$ cat src/rtl/sattn_pkg.sv
// Shared types for the sparse-attention RoCC front end: accelerator opcodes, MMIO map,
// RoCC funct codes, command record and front-end FSM states.
package sattn_pkg;

  typedef enum logic [7:0] {
    OP_CLEAR       = 8'h10,
    OP_LOAD_Q      = 8'h11,
    OP_LOAD_KV     = 8'h12,
    OP_SCORE       = 8'h13,
    OP_CHKSUM_OUT  = 8'h14,
    OP_CHKSUM_ATTN = 8'h15,
    OP_CHKSUM_IDX  = 8'h16
  } accel_op_e;

  localparam logic [15:0] MMIO_OPCODE    = 16'h0060;
  localparam logic [15:0] MMIO_STATUS    = 16'h0060;
  localparam logic [15:0] MMIO_CHK_OUT   = 16'h0068;
  localparam logic [15:0] MMIO_IDX_LO    = 16'h0070;
  localparam logic [15:0] MMIO_IDX_HI    = 16'h0078;
  localparam logic [15:0] MMIO_CHK_ATTN  = 16'h0080;
  localparam logic [15:0] MMIO_CHK_IDX   = 16'h0088;

  typedef enum logic [6:0] {
    F_CFG   = 7'd0,
    F_ISSUE = 7'd1,
    F_READ  = 7'd2,
    F_IDX   = 7'd3,
    F_PERF  = 7'd4
  } funct_e;

  typedef struct packed {
    logic [6:0]  funct;
    logic [63:0] rs1;
    logic [63:0] rs2;
    logic [4:0]  rd;
    logic        xd;
  } cmd_t;

  typedef enum logic [3:0] {
    S_IDLE,
    S_CFG_WR,
    S_IDX_WR0,
    S_IDX_WR1,
    S_IDX_GAP,
    S_ISSUE_WR,
    S_WAIT_DONE,
    S_SETTLE,
    S_RD_RES,
    S_RD,
    S_RESP
  } state_e;

  // Checksum-producing opcodes have their own result register; everything else reports status.
  function automatic logic [15:0] result_offset(input logic [7:0] op);
    case (op)
      OP_CHKSUM_OUT:  return MMIO_CHK_OUT;
      OP_CHKSUM_ATTN: return MMIO_CHK_ATTN;
      OP_CHKSUM_IDX:  return MMIO_CHK_IDX;
      default:        return MMIO_STATUS;
    endcase
  endfunction

endpackage

$ cat src/rtl/sattn_cmd_fifo.sv
// Command queue between the RoCC command port and the front-end sequencer.
// DEPTH must be a power of two; pointers carry one extra wrap bit for full/empty.
module sattn_cmd_fifo
  import sattn_pkg::*;
#(
  parameter int unsigned DEPTH = 4
) (
  input  logic clk,
  input  logic rstn,
  input  logic push,
  input  cmd_t push_data,
  input  logic pop,
  output cmd_t head,
  output logic full,
  output logic empty
);

  localparam int unsigned AW = $clog2(DEPTH);
  localparam logic [AW:0] PTR_ONE = {{AW{1'b0}}, 1'b1};

  logic [AW:0] wptr_q, wptr_d, rptr_q, rptr_d;
  cmd_t        mem_q [DEPTH];
  cmd_t        mem_d [DEPTH];
  logic        do_push, do_pop;

  assign full    = (wptr_q[AW] != rptr_q[AW]) && (wptr_q[AW-1:0] == rptr_q[AW-1:0]);
  assign empty   = (wptr_q == rptr_q);
  assign do_push = push && !full;
  assign do_pop  = pop && !empty;
  assign head    = mem_q[rptr_q[AW-1:0]];

  always_comb begin
    mem_d  = mem_q;
    wptr_d = wptr_q;
    rptr_d = rptr_q;
    if (do_push) begin
      mem_d[wptr_q[AW-1:0]] = push_data;
      wptr_d = wptr_q + PTR_ONE;
    end
    if (do_pop) begin
      rptr_d = rptr_q + PTR_ONE;
    end
  end

  always_ff @(posedge clk or negedge rstn) begin
    if (!rstn) begin
      wptr_q <= '0;
      rptr_q <= '0;
    end else begin
      wptr_q <= wptr_d;
      rptr_q <= rptr_d;
    end
  end

  // Storage needs no reset: an entry is only read after it has been written.
  always_ff @(posedge clk) begin
    mem_q <= mem_d;
  end

endmodule

$ cat src/rtl/sattn_rocc_frontend.sv
// RoCC command front end: queues commands and sequences MMIO traffic to the accelerator.
// Optional SATTN_FE_PERF_EN adds a saturating WAIT_DONE cycle counter read back by funct 4.
//
// state       | meaning
// ------------+------------------------------------------------------------
// S_IDLE      | waiting for a queued command; pops it when present
// S_CFG_WR    | one-cycle write of rs2 to offset rs1[15:0]
// S_IDX_WR0   | one-cycle write of rs1[15:0] to the index-low register
// S_IDX_WR1   | one-cycle write of rs2[15:0] to the index-high (commit) register
// S_IDX_GAP   | forced idle cycle so the commit strobe deasserts
// S_ISSUE_WR  | one-cycle opcode write; opcode 0 skips the wait
// S_WAIT_DONE | waiting for accel_done, bounded by the timeout down-counter
// S_SETTLE    | idle cycle while the accelerator latches its checksum
// S_RD_RES    | one-cycle read of the opcode's result register
// S_RD        | one-cycle read of offset rs1[15:0]
// S_RESP      | response held until resp_ready
module sattn_rocc_frontend
  import sattn_pkg::*;
#(
  parameter int unsigned CMD_DEPTH      = 4,
  parameter int unsigned TIMEOUT_CYCLES = 65535
) (
  input  logic        clk,
  input  logic        rstn,
  input  logic        cmd_valid,
  output logic        cmd_ready,
  input  logic [6:0]  cmd_funct,
  input  logic [63:0] cmd_rs1,
  input  logic [63:0] cmd_rs2,
  input  logic [4:0]  cmd_rd,
  input  logic        cmd_xd,
  output logic        resp_valid,
  input  logic        resp_ready,
  output logic [4:0]  resp_rd,
  output logic [63:0] resp_data,
  output logic        mmio_wen,
  output logic        mmio_ren,
  output logic [15:0] mmio_addr,
  output logic [63:0] mmio_wdata,
  input  logic [63:0] mmio_rdata,
  input  logic        accel_done,
  output logic        fe_busy,
  output logic        err_timeout
);

  state_e      state_q, state_d;
  cmd_t        cur_q, cur_d;
  cmd_t        head, push_data;
  logic        full, empty, pop;
  logic [63:0] resp_data_q, resp_data_d;
  logic        err_q, err_d;
  logic [31:0] tmr_q, tmr_d;
  logic [31:0] perf_val;
  logic        unused_cur;

  assign push_data = '{funct: cmd_funct, rs1: cmd_rs1, rs2: cmd_rs2, rd: cmd_rd, xd: cmd_xd};
  assign pop       = (state_q == S_IDLE) && !empty;

  sattn_cmd_fifo #(.DEPTH(CMD_DEPTH)) u_fifo (
    .clk       (clk),
    .rstn      (rstn),
    .push      (cmd_valid),
    .push_data (push_data),
    .pop       (pop),
    .head      (head),
    .full      (full),
    .empty     (empty)
  );

  function automatic state_e finish_st(input logic xd);
    return xd ? S_RESP : S_IDLE;
  endfunction

  always_comb begin
    state_d     = state_q;
    cur_d       = cur_q;
    resp_data_d = resp_data_q;
    err_d       = err_q;
    tmr_d       = tmr_q;
    mmio_wen    = 1'b0;
    mmio_ren    = 1'b0;
    mmio_addr   = '0;
    mmio_wdata  = '0;
    resp_valid  = 1'b0;
    case (state_q)
      S_IDLE: begin
        if (!empty) begin
          cur_d       = head;
          resp_data_d = '0;
          case (head.funct)
            F_CFG:   state_d = S_CFG_WR;
            F_ISSUE: begin
              state_d = S_ISSUE_WR;
              err_d   = 1'b0;
            end
            F_READ:  state_d = S_RD;
            F_IDX:   state_d = S_IDX_WR0;
            F_PERF:  begin
              resp_data_d = {32'd0, perf_val};
              state_d     = finish_st(head.xd);
            end
            default: state_d = finish_st(head.xd);
          endcase
        end
      end
      S_CFG_WR: begin
        mmio_wen   = 1'b1;
        mmio_addr  = cur_q.rs1[15:0];
        mmio_wdata = cur_q.rs2;
        state_d    = finish_st(cur_q.xd);
      end
      S_IDX_WR0: begin
        mmio_wen   = 1'b1;
        mmio_addr  = MMIO_IDX_LO;
        mmio_wdata = {48'd0, cur_q.rs1[15:0]};
        state_d    = S_IDX_WR1;
      end
      S_IDX_WR1: begin
        mmio_wen   = 1'b1;
        mmio_addr  = MMIO_IDX_HI;
        mmio_wdata = {48'd0, cur_q.rs2[15:0]};
        state_d    = S_IDX_GAP;
      end
      S_IDX_GAP: state_d = finish_st(cur_q.xd);
      S_ISSUE_WR: begin
        mmio_wen   = 1'b1;
        mmio_addr  = MMIO_OPCODE;
        mmio_wdata = {56'd0, cur_q.rs1[7:0]};
        tmr_d      = TIMEOUT_CYCLES;
        state_d    = (cur_q.rs1[7:0] == 8'd0) ? finish_st(cur_q.xd) : S_WAIT_DONE;
      end
      S_WAIT_DONE: begin
        // Done wins over a coincident terminal count.
        if (accel_done) begin
          state_d = S_SETTLE;
        end else if ((TIMEOUT_CYCLES != 0) && (tmr_q == 32'd1)) begin
          err_d       = 1'b1;
          resp_data_d = '1;
          state_d     = finish_st(cur_q.xd);
        end else begin
          tmr_d = tmr_q - 32'd1;
        end
      end
      S_SETTLE: state_d = S_RD_RES;
      S_RD_RES: begin
        mmio_ren    = 1'b1;
        mmio_addr   = result_offset(cur_q.rs1[7:0]);
        resp_data_d = mmio_rdata;
        state_d     = finish_st(cur_q.xd);
      end
      S_RD: begin
        mmio_ren    = 1'b1;
        mmio_addr   = cur_q.rs1[15:0];
        resp_data_d = mmio_rdata;
        state_d     = finish_st(cur_q.xd);
      end
      S_RESP: begin
        resp_valid = 1'b1;
        if (resp_ready) state_d = S_IDLE;
      end
      default: state_d = S_IDLE;
    endcase
  end

  always_ff @(posedge clk or negedge rstn) begin
    if (!rstn) begin
      state_q     <= S_IDLE;
      cur_q       <= '0;
      resp_data_q <= '0;
      err_q       <= 1'b0;
      tmr_q       <= '0;
    end else begin
      state_q     <= state_d;
      cur_q       <= cur_d;
      resp_data_q <= resp_data_d;
      err_q       <= err_d;
      tmr_q       <= tmr_d;
    end
  end

`ifdef SATTN_FE_PERF_EN
  logic [31:0] perf_q, perf_d;

  always_comb begin
    perf_d = perf_q;
    if (pop && (head.funct == F_PERF)) begin
      perf_d = '0;
    end else if ((state_q == S_WAIT_DONE) && (perf_q != '1)) begin
      perf_d = perf_q + 32'd1;
    end
  end

  always_ff @(posedge clk or negedge rstn) begin
    if (!rstn) perf_q <= '0;
    else       perf_q <= perf_d;
  end

  assign perf_val = perf_q;
`else
  assign perf_val = '0;
`endif

  // Funct and the upper operand bits are carried in the command record but never consumed.
  assign unused_cur = ^{cur_q.funct, cur_q.rs1[63:16]};

  assign cmd_ready   = !full;
  assign resp_rd     = cur_q.rd;
  assign resp_data   = resp_data_q;
  assign err_timeout = err_q;
  assign fe_busy     = !empty || (state_q != S_IDLE);

endmodule

$ cat config.mk
export PLATFORM = asap7
export DESIGN_NAME = sattn_rocc_frontend
export DESIGN_NICKNAME = d
export VERILOG_FILES = /design/src/rtl/sattn_pkg.sv /design/src/rtl/sattn_cmd_fifo.sv /design/src/rtl/sattn_rocc_frontend.sv
export SDC_FILE = /design/constraint.sdc
export NUM_CORES = 1
export LEC_CHECK = 0
export BUFFER_PORTS_ARGS = -buffer_cell BUFx2_ASAP7_75t_R
export CORE_MARGIN = 2.5
export CORE_UTILIZATION = 33
export CORNER = TC
export DETAILED_ROUTE_END_ITERATION = 8
export GPL_ROUTABILITY_DRIVEN = 0
export GPL_TIMING_DRIVEN = 0
export REMOVE_ABC_BUFFERS = 1
export SYNTH_ARGS = -nofsm -noshare
export SYNTH_HDL_FRONTEND = slang
export SYNTH_HIERARCHICAL = 1
export SYNTH_MINIMUM_KEEP_SIZE = 0
export SYNTH_SLANG_ARGS = --single-unit
export TNS_END_PERCENT = 5
$ cat constraint.sdc
# times in ps, capacitances in fF
create_clock -name clk -period 475 [get_ports clk]
set_clock_uncertainty 20 [all_clocks]
set_input_delay 23.75 -clock clk [delete_from_list [all_inputs] [get_ports clk]]
set_output_delay 23.75 -clock clk [all_outputs]
set_load 1 [all_outputs]
**Word-level counts from Yosys, hierarchy flattened**

Cells that the tools add are included.

- Bitwise operators: 3
- $add $sub $neg: 3
- Reduce and logical (&&, ||, !) cells: 24
- Mux-type cells: 33
- Eq/ne operators: 27
- $lt $le $gt $ge: 3

Operators with widths:

| operator | number |
|---|---|
| 564-bit bitwise mux | 1 |
| 141-bit two-way mux | 3 |
| 141-bit binary-select mux with 2-bit select | 1 |
| 141-bit demux with 2-bit select | 1 |
| 64-bit case mux with 4 select lines | 1 |
| 64-bit two-way mux | 3 |
| 64-bit case mux with 3 select lines | 1 |
| 16-bit case mux with 5 select lines | 1 |
| 32-bit two-way mux | 2 |
| 32-bit case mux with 2 select lines | 1 |
| 32-bit by 1-bit == test with 1-bit output, second input constant | 1 |
| 4-bit case mux with 8 select lines | 1 |
| 32-bit by 1-bit subtractor with 32-bit output, second input constant | 1 |
| 4-bit two-way mux | 7 |
| 8-bit by 5-bit == test with 1-bit output, second input constant | 3 |
| 8-bit case mux with 3 select lines | 1 |
| 4-bit by 3-bit == test with 1-bit output, second input constant | 4 |
| 4-bit case mux with 4 select lines | 1 |
| 7-bit by 2-bit == test with 1-bit output, second input constant | 2 |
| 4-bit == test, second input constant | 3 |
| 2-bit inequality test, second input constant | 5 |
| 4-bit by 2-bit == test with 1-bit output, second input constant | 2 |
| 8-bit zero test | 1 |
| 4-bit OR reduction | 2 |
| 27 further kinds | 44 |

- Output and inout bits: 155
- Input bits: 210
- Word-level logic and storage cells: 123
- Register bits after elaboration: 757

**Logic depth before layout (Yosys ltp)**

Gate-level depths: netlist of run 1.

- Depth in word-level cells: 8
- Gate-level depth with buffers: 12
- Gate-level depth less buffers: 9

**By module**

Netlist of run 1, hierarchy kept.

Modules (own cells, without submodules):

| module | area an instance (sq um) | cells each | sequential area each (sq um) | times used |
|---|---|---|---|---|
| sattn_cmd_fifo | 377.870 | 3130 | 166.737 | 1 |
| sattn_rocc_frontend | 141.922 | 981 | 70.888 | 1 |

**Least setup slack after synthesis of run 1**

OpenSTA, ideal clock, no wires.

- Kind: flip-flop to flip-flop
- Start point: reg u_fifo.rptr_q[1]
- End point: reg state_q[3]
- Stages on the path, launching flop included: 13
- Setup time: 19.7 ps
- Required time: 435.3 ps
- Buffers on the path: 3
- Slack: 65.9 ps
- Data arrival time: 369.4 ps
- Clock period less this slack: 409.1 ps
- Cells stage by stage: DFFASRHQNx1 -> BUFx4f -> BUFx2 -> BUFx2 -> NAND2x1 -> OA211x2 -> AO21x1 -> OR5x1 -> OR3x1 -> AO21x1 -> AND3x1 -> INVx1 -> OA211x2

RTL lines:

| what | line | RTL |
|---|---|---|
| start, declared | sattn_cmd_fifo.sv:21 | `logic [AW:0] wptr_q, wptr_d, rptr_q, rptr_d;` |
| start signal, assigned | sattn_cmd_fifo.sv:51 | `rptr_q <= rptr_d;` |
| end signal, assigned | sattn_rocc_frontend.sv:173 | `state_q <= state_d;` |
| end, declared | sattn_rocc_frontend.sv:46 | `state_e state_q, state_d;` |

**Final worst setup path of run 1**

- Start point: reg state_q[2]
- End point: reg resp_data_q[25] (netlist: resp_data[25])

- Cells in the longest elaborated chain, start to end: 4
- Elaborated cells between the ends (all ways): 11
- Those cells by class: eq/ne (6); mux (1); reduce/logical (4)

Ends and longest elaborated chain:

| what | line | RTL |
|---|---|---|
| 4-bit == test | sattn_rocc_frontend.sv:85 | `case (state_q)` |
| 2-bit OR reduction (no line) | n/a |  |
| 3-bit nonzero test (no line) | n/a |  |
| 4-bit AND reduction (no line) | n/a |  |
| end signal, assigned | sattn_rocc_frontend.sv:175 | `resp_data_q <= resp_data_d;` |
| end, declared | sattn_rocc_frontend.sv:50 | `logic [63:0] resp_data_q, resp_data_d;` |

Several ways; a longest one is shown, not always the timed one.
A chain may end at the register's enable or synchronous reset.

==> results.sh, run 1 <==
export IMPL_outcome="finished with violations"
export IMPL_violations="setup timing"
export IMPL_finalSetupViolCount=5
export IMPL_hold_viol=0
export IMPL_path_common_cell="BUFx16f"
export IMPL_critical_path_required_ps=528
export IMPL_cts_path_max_buffers=3
export IMPL_layout_nets=4428
export IMPL_relSlewSlack_pct=22.2
export IMPL_yosys_warnings=33
export IMPL_critPathMaxStageDelay_ps=86
export IMPL_syn_instance_count=3094
export IMPL_slowest_stage="DFFASRHQNx1"
export IMPL_pwr_share_clk_pct=12.8
export IMPL_worstPathArrival_ps=532
export IMPL_powerDensity_nw_per_um2=17500
export IMPL_initial_core_util_pct=33.4
export IMPL_dp_hpwl_um=7300
export IMPL_period_share_pct=101
export IMPL_grt_max_degree=59
export IMPL_wl_per_cell_um=2.40
export IMPL_ir_drop_v=0.00612
export IMPL_clock_latency_ps=97
export IMPL_die_y_um=39.7
export IMPL_h_tree_depth=2
export IMPL_worst_pin_slew_ps=249
export IMPL_total_power_uw=8940
export IMPL_drv_slew=0
export IMPL_worst_setup_path_end_kind="flop"
export IMPL_gr_usage_m2_pct=19.8
export IMPL_hp_class="input port to async pin"
export IMPL_drt_first_pass_iters=4
export IMPL_drt_antenna_violating_nets=0
export IMPL_m4_usage_pct=2.47
export IMPL_seqPwrFrac_pct=32.9
export IMPL_grt_pass1_wl_um=16200
export IMPL_max_freq_ghz=2.09
export IMPL_routed_wl_m3_um=4980
export IMPL_drive_gt1_share_pct=38.5
export IMPL_synth_area_per_cell_um2=0.128
export IMPL_vias_per_cell=6.87
export IMPL_cp_start_kind="flop"
export IMPL_p_int_uw=5750
export IMPL_drt_total_wl_um=10900
export IMPL_dr_wl_m4_um=1170
export IMPL_rows=127
export IMPL_p_sw_share_pct=35.6
export IMPL_area_delta_synth_final_pct=28.8
export IMPL_cts_sinks=565
export IMPL_grtUsagem3_pct=15.6
export IMPL_switchingPower_uw=3190
export IMPL_root_buffer="BUFx8"
export IMPL_final_min_clock_period_ps=479
export IMPL_wirelength_m2_um=4580
export IMPL_grt_overflow=0
export IMPL_dieWidth_um=39.7
export IMPL_rsz0062_at_grt="true"
export IMPL_crit_type="flop to flop"
export IMPL_cp_max_fo=35
export IMPL_portBuffers=316
export IMPL_cts_tree="done"
export IMPL_top_usage_layer="M2"
export IMPL_cp_top_family="simple AND/OR/NAND/NOR gates"
export IMPL_p_leak_uw=0.430
export IMPL_cts_buffers=35
export IMPL_ios=365
export IMPL_grt_pass1_vias=28300
export IMPL_crit_buf_inv=3
export IMPL_drt_initial_drc_count=705
export IMPL_netlist_area_um2=396
export IMPL_vias=31300
export IMPL_worst_hold_slack_ps=8.21
export IMPL_dieArea_um2=1570
export IMPL_post_place_ws_ps=-176
export IMPL_antenna_cells=0
export IMPL_clk_pin_slew_ps=15
export IMPL_track_usage_pct=8.04
export IMPL_final_util_pct=43.0
export IMPL_tns_ps=-6.79
export IMPL_crit_chain="NAND2x2 -> OR2x6 -> NOR2x2 -> BUFx6f -> OR3x4 -> BUFx16f -> BUFx16f -> NOR2x1 -> AO21x2"
export IMPL_drc_errors=0
export IMPL_core_area_um2=1190
export IMPL_comb_power_share_pct=54.3
export IMPL_setup_ws_ps=-3.89
export IMPL_max_cap_violations=0
## repair_timing
item,4_1_cts,5_1_grt
hold buffers,734,0
gates cloned,1,3
endpoints found under the setup margin,223,84
pin swaps,3,7
gates resized for setup,14,10
endpoints found under the hold margin,545,0
setup buffers,11,4
## power by group through the flow
stage / Sequential (µW) / Clock [µW] / Combinational [µW]
finish: 2940 / 1140 / 4850
floorplan: 2990 / 0 / 2770
CTS: 2940 / 1160 / 4810
global placement: 3030 / 0 / 3120
detailed placement: 3000 / 0 / 4330
global route: 2980 / 1200 / 5090
## cells in the final DEF (no fill, tap or decap), types with 10 or more instances in the layout
| master | instances |
|---|---|
| AND3x1 | 300 |
| BUFx2 | 1056 |
| BUFx6f | 31 |
| AND5x1 | 10 |
| DFFHQNx1 | 372 |
| OA211x2 | 99 |
| OAI22x1 | 16 |
| TIEHIx1 | 193 |
| BUFx10 | 35 |
| BUFx16f | 65 |
| AO21x2 | 114 |
| AO21x1 | 573 |
| BUFx3 | 15 |
| NOR2x1 | 316 |
| BUFx12f | 12 |
| NAND2x1 | 202 |
| AND4x1 | 21 |
| INVx1 | 375 |
| XNOR2x2 | 13 |
| AND2x2 | 22 |
| OA21x2 | 108 |
| DFFASRHQNx1 | 193 |
## worst reg2reg max path, stage by stage, from the launching register on
cell	delay, ps
DFFASRHQNx1	86
NAND2x2	46
OR2x6	45
NOR2x2	41
BUFx6f	23
OR3x4	69
BUFx16f	43
BUFx16f	34
NOR2x1	33
AO21x2	20
## per-stage QoR
step | area, µm² | std cells
floorplan | 381 | 3002
global placement | 413 | 3636
detailed placement | 439 | 3749
CTS | 509 | 4555
global route | 510 | 4562
finish | 510 | 4562
## cell type report
| class | instances | area, µm² |
|---|---|---|
| clock buffer | 54 | 13.9 |
| clock inverter | 9 | 0.744 |
| fill | 5743 | 677 |
| inverter | 378 | 16.6 |
| multi-input combinational | 1867 | 175 |
| sequential | 565 | 182 |
| tap | 318 | 9.27 |
| tie | 193 | 8.44 |
| timing repair buffer | 1178 | 105 |
## per-layer routing
layer,vias up,share of wire [%]
M1,12200,-
M3,1776,45
M4,174,11
M6,0,0
M5,0,2.0
M2,17200,42
M7,-,0
## sequential cells by signal, indices dropped and copies added, names as in the netlist
register	count
u_fifo/mem_q	372
cur_q	81
resp_data	64
tmr_q	32
resp_rd	5
state_q	4
u_fifo/rptr_q	3
u_fifo/wptr_q	3
err_timeout	1
## final timing paths
kind	start	to	slack, ps	depth (start not counted)
worst max register to register	state_q[2]$_DFFE_PN0P_	resp_data[25]$_DFFE_PN0P_	-4	9
worst max-delay path	state_q[2]$_DFFE_PN0P_	resp_data[25]$_DFFE_PN0P_	-4	9
max in group asynchronous	rstn	cur_q[50]$_DFFE_PN0P_	168	8
min in group clk	cmd_rs2[26]	u_fifo/mem_q[314]$_DFFE_PP_	11	7
worst min register to register	u_fifo/mem_q[208]$_DFFE_PP_	u_fifo/mem_q[208]$_DFFE_PP_	44	2
worst min-delay path	rstn	cur_q[76]$_DFFE_PN0P_	8	5
Note: power is estimated with default switching activity, not from simulation.
==> inputs of run 2 (changes only) <==
- PLACE_DENSITY_LB_ADDON: not set -> 0.08
==> results.sh, run 2 (synthesized netlist as in run 1, its figures left out) <==
export IMPL_worst_pin_slew_ps=228
export IMPL_drc_errors=0
export IMPL_cp_start_kind="flop"
export IMPL_powerDensity_nw_per_um2=17600
export IMPL_h_tree_depth=2
export IMPL_dp_hpwl_um=7730
export IMPL_drt_antenna_violating_nets=0
export IMPL_drive_gt1_share_pct=38.5
export IMPL_portBuffers=316
export IMPL_cts_buffers=36
export IMPL_regToRegStartpoint="state_q[1]$_DFFE_PN0P_"
export IMPL_wirelength_m2_um=4920
export IMPL_post_place_ws_ps=-194
export IMPL_cts_path_max_buffers=3
export IMPL_drt_initial_drc_count=646
export IMPL_critical_path_required_ps=527
export IMPL_ir_drop_v=0.00465
export IMPL_initial_core_util_pct=33.4
export IMPL_drv_slew=0
export IMPL_grt_overflow=0
export IMPL_die_y_um=39.7
export IMPL_cts_sinks=565
export IMPL_ios=365
export IMPL_layout_commonest_cell="BUFx2"
export IMPL_clk_pin_slew_ps=22
export IMPL_max_freq_ghz=2.14
export IMPL_startpoint="state_q[1]$_DFFE_PN0P_"
export IMPL_regMostFlops="u_fifo/mem_q"
export IMPL_total_power_uw=9040
export IMPL_dieArea_um2=1570
export IMPL_worst_setup_path_end_kind="flop"
export IMPL_rows=127
export IMPL_hp_start="cmd_rs1[13]"
export IMPL_drt_total_wl_um=11500
export IMPL_grt_pass1_vias=29600
export IMPL_p_leak_uw=0.435
export IMPL_cts_tree="done"
export IMPL_period_share_pct=98.5
export IMPL_vias=31800
export IMPL_worstPathArrival_ps=520
export IMPL_wl_per_cell_um=2.52
export IMPL_antenna_cells=0
export IMPL_crit_type="flop to flop"
export IMPL_outcome="finished clean"
export IMPL_final_cell_mix="1056 x BUFx2, 573 x AO21x1, 375 x INVx1"
export IMPL_routed_wl_m3_um=5340
export IMPL_relSlewSlack_pct=28.8
export IMPL_final_util_pct=43.2
export IMPL_final_min_clock_period_ps=468
export IMPL_core_area_um2=1190
export IMPL_clock_latency_ps=96
export IMPL_vias_per_cell=6.96
export IMPL_largest_reg_flops=372
export IMPL_dr_wl_m4_um=1000
export IMPL_grt_max_degree=61
export IMPL_hold_viol=0
export IMPL_tns_ps=0
export IMPL_track_usage_pct=8.50
export IMPL_drt_first_pass_iters=4
export IMPL_setup_ws_ps=7.22
export IMPL_rsz0062_at_grt="true"
export IMPL_grt_pass1_wl_um=17000
export IMPL_cp_max_fo=35
export IMPL_root_buffer="BUFx8"
export IMPL_dieWidth_um=39.7
export IMPL_max_cap_violations=0
export IMPL_hp_class="input port to flop"
export IMPL_layout_nets=4439
export IMPL_area_delta_synth_final_pct=29.5
export IMPL_finalSetupViolCount=0
## run 2: final cells by class
type | count | area (µm²)
fillers | 6003 | 674
flip-flops and latches | 565 | 182
multi-input cells | 1868 | 175
repair buffers | 1187 | 106
inverters | 378 | 16.7
clock buffers | 55 | 15.3
well taps | 318 | 9.27
tie cells | 193 | 8.44
clock inverters | 8 | 0.904
## run 2: worst paths after layout
check	to	slack, ps	cells past startpoint
max in group asynchronous	cur_q[49]$_DFFE_PN0P_	264	7
min in group asynchronous	resp_data[3]$_DFFE_PN0P_	15	6
max reg2reg	resp_data[34]$_DFFE_PN0P_	7	9
max	resp_data[34]$_DFFE_PN0P_	7	9
min reg2reg	u_fifo/mem_q[169]$_DFFE_PP_	45	2
min	u_fifo/mem_q[224]$_DFFE_PP_	10	7
## run 2: worst max-delay path, cell delays in order (launching register included)
cell         delay, ps
DFFASRHQNx1         79
NAND2x1             39
OR2x6               45
NOR2x2              22
BUFx3               24
OR3x4               71
BUFx16f             40
BUFx16f             34
NOR2x1              15
AO21x2              18
## run 2: repair_timing
action	in CTS	in global routing
endpoints found under the hold margin	638	0
hold buffers	737	0
resized for setup	12	7
pin swaps	6	4
gates cloned	1	1
setup buffers	12	2
endpoints found under the setup margin	368	73
## run 2: per-stage QoR
step | cells | instance area (µm²) | hold WS [ps]
finish | 4572 | 513 | 9.66
global route | 4572 | 513 | 0.419
CTS | 4570 | 513 | 0.380
detailed placement | 3757 | 441 | 9.47
global placement | 3636 | 413 | 33.2
floorplan | 3002 | 381 | -17.4
## run 2: layer usage
metal	up-vias	share of wire [%]	global-route usage [%]
M1	12200	-	-
M7	-	0	0
M6	0	0	0
M3	1622	46	17.0
M4	171	8.7	2.51
M5	0	2.4	1.35
M2	17800	43	20.5
## run 2: where the power goes
group,total [µW],internal [µW],switching (µW)
logic,4880,2610,2270
registers,2940,2530,416
clock network,1220,689,535
total,9040,5820,3220
==> inputs of run 3 (changes only) <==
- ABC_CLOCK_PERIOD_IN_PS: not set -> 475
- CORE_MARGIN: 2.5 -> not set
- PLACE_DENSITY: not set -> 0.59
- PLACE_DENSITY_LB_ADDON: 0.08 -> not set
==> results.sh, run 3 (synthesized netlist as in run 1, its figures left out) <==
export IMPL_layout_nets=4433
export IMPL_tns_ps=-1.03
export IMPL_portBuffers=316
export IMPL_max_freq_ghz=2.10
export IMPL_powerDensity_nw_per_um2=17500
export IMPL_area_delta_synth_final_pct=28.9
export IMPL_dieArea_um2=1340
export IMPL_crit_chain="BUFx6f -> BUFx12f -> BUFx12f -> NAND2x1 -> OA211x2 -> AO21x1 -> OR5x2 -> OR3x1 -> AO21x1 -> AND3x1 -> INVx1 -> OA211x2"
export IMPL_final_min_clock_period_ps=476
export IMPL_relSlewSlack_pct=40.2
export IMPL_p_leak_uw=0.430
export IMPL_r2r_cells=12
export IMPL_fillers=5843
export IMPL_track_usage_pct=9.03
export IMPL_root_buffer="BUFx8"
export IMPL_hp_class="input port to flop"
export IMPL_hold_viol=0
export IMPL_regToRegStartpoint="u_fifo/rptr_q[1]$_DFFE_PN0P_"
export IMPL_worst_pin_slew_ps=191
export IMPL_ir_drop_v=0.00540
export IMPL_layout_commonest_cell="BUFx2"
export IMPL_hold_path_depth=6
export IMPL_vias=31100
export IMPL_initial_core_util_pct=33.1
export IMPL_worst_setup_path_end_kind="flop"
export IMPL_dp_hpwl_um=6750
export IMPL_grt_overflow=0
export IMPL_finalSetupViolCount=1
export IMPL_r2r_setup_slack_ps=-1
export IMPL_drt_first_pass_iters=4
export IMPL_cts_path_max_buffers=3
export IMPL_crit_type="flop to flop"
export IMPL_regMostFlops="u_fifo/mem_q"
export IMPL_cts_tree="done"
export IMPL_drc_errors=0
export IMPL_max_cap_violations=0
export IMPL_h_tree_depth=2
export IMPL_antenna_cells=0
export IMPL_cts_buffers=35
export IMPL_drt_total_wl_um=10400
export IMPL_violations="setup timing"
export IMPL_rsz0062_at_grt="true"
export IMPL_grt_max_degree=71
export IMPL_vias_per_cell=6.81
export IMPL_critPathMaxStageDelay_ps=72
export IMPL_worstPathArrival_ps=530
export IMPL_wl_per_cell_um=2.28
export IMPL_period_share_pct=100
export IMPL_drv_slew=0
export IMPL_stdcell_area_um2=511
export IMPL_setup_ws_ps=-1.03
export IMPL_outcome="finished with violations"
export IMPL_cts_sinks=565
export IMPL_drive_gt1_share_pct=38.5
export IMPL_rows=128
export IMPL_place_area_um2=440
export IMPL_whs_endpoint="state_q[2]$_DFFE_PN0P_"
export IMPL_final_cell_mix="1056 x BUFx2, 573 x AO21x1, 375 x INVx1"
export IMPL_final_util_pct=42.7
export IMPL_dieWidth_um=36.7
export IMPL_drt_initial_drc_count=647
export IMPL_worst_hold_slack_ps=7.82
export IMPL_grt_pass1_vias=28300
export IMPL_largest_reg_flops=372
export IMPL_cp_start_kind="flop"
export IMPL_hp_start="resp_ready"
export IMPL_grt_pass1_wl_um=15700
export IMPL_clk_pin_slew_ps=19
export IMPL_post_place_ws_ps=-267
export IMPL_critical_path_required_ps=529
export IMPL_core_area_um2=1200
export IMPL_drt_antenna_violating_nets=0
export IMPL_cp_max_fo=70
export IMPL_slowest_stage="OR5x2"
export IMPL_ios=365
export IMPL_r2r_end="state_q[3]$_DFFE_PN0P_"
export IMPL_die_y_um=36.7
export IMPL_clock_latency_ps=97
run 3: worst max-delay path, delay by kind of cell, from the launching register on:
kind | cells | cell delay, ps
and+or+nand+nor | 4 | 140
AOI/OAI and AO/OA | 4 | 104
buffers and inverters | 4 | 83
DFF | 1 | 65
run 3: what timing repair did:
action / CTS / global route
cloned: 3 / 3
endpoints found under the setup margin: 287 / 87
pin swaps: 5 / 6
hold buffers: 736 / 0
setup buffers: 12 / 6
hold endpoints to repair: 637 / 0
gates resized for setup: 18 / 6
run 3: worst max path at each step:
stage	startpoint	endpoint	slack (ps)	depth (start not counted)
after detailed placement	state_q[3]$_DFFE_PN0P_	resp_data[52]$_DFFE_PN0P_	-267	11
after floorplan	u_fifo/rptr_q[1]$_DFFE_PN0P_	resp_data[0]$_DFFE_PN0P_	-1947	6
after global routing	u_fifo/rptr_q[1]$_DFFE_PN0P_	state_q[3]$_DFFE_PN0P_	-7	12
after CTS	u_fifo/rptr_q[1]$_DFFE_PN0P_	cur_q[64]$_DFFE_PN0P_	2	14
after global placement	u_fifo/rptr_q[1]$_DFFE_PN0P_	resp_data[53]$_DFFE_PN0P_	-2472	6
final	u_fifo/rptr_q[1]$_DFFE_PN0P_	state_q[3]$_DFFE_PN0P_	-1	12
run 3: final cells by class:
| cell class | instances | area (µm²) | area share [%] |
|---|---|---|---|
| clock buffer | 53 | 13.5 | 2.63 |
| tap | 321 | 9.36 | 1.83 |
| sequential | 565 | 182 | 35.6 |
| multi-input combinational | 1870 | 175 | 34.3 |
| tie | 193 | 8.44 | 1.65 |
| inverter | 378 | 16.6 | 3.25 |
| clock inverter | 10 | 1.31 | 0.257 |
| timing repair buffer | 1180 | 105 | 20.5 |
run 3: routing by layer:
layer | GRT usage [%] | routed length (µm)
M7 | 0 | 0
M6 | 0 | 0
M5 | 1.69 | 255
M4 | 1.79 | 920
M3 | 18.0 | 4880
M2 | 22.6 | 4350
run 3: where the power goes:
group / total, µW / internal (µW) / switching, µW
clock network: 1130 / 600 / 531
registers: 2940 / 2520 / 412
logic: 4850 / 2610 / 2240
run 3: per-stage QoR:
stage,cells,power [µW]
floorplan,3002,5750
global placement,3639,6130
detailed placement,3754,7320
CTS,4564,8910
global route,4570,9230
finish,4570,8920
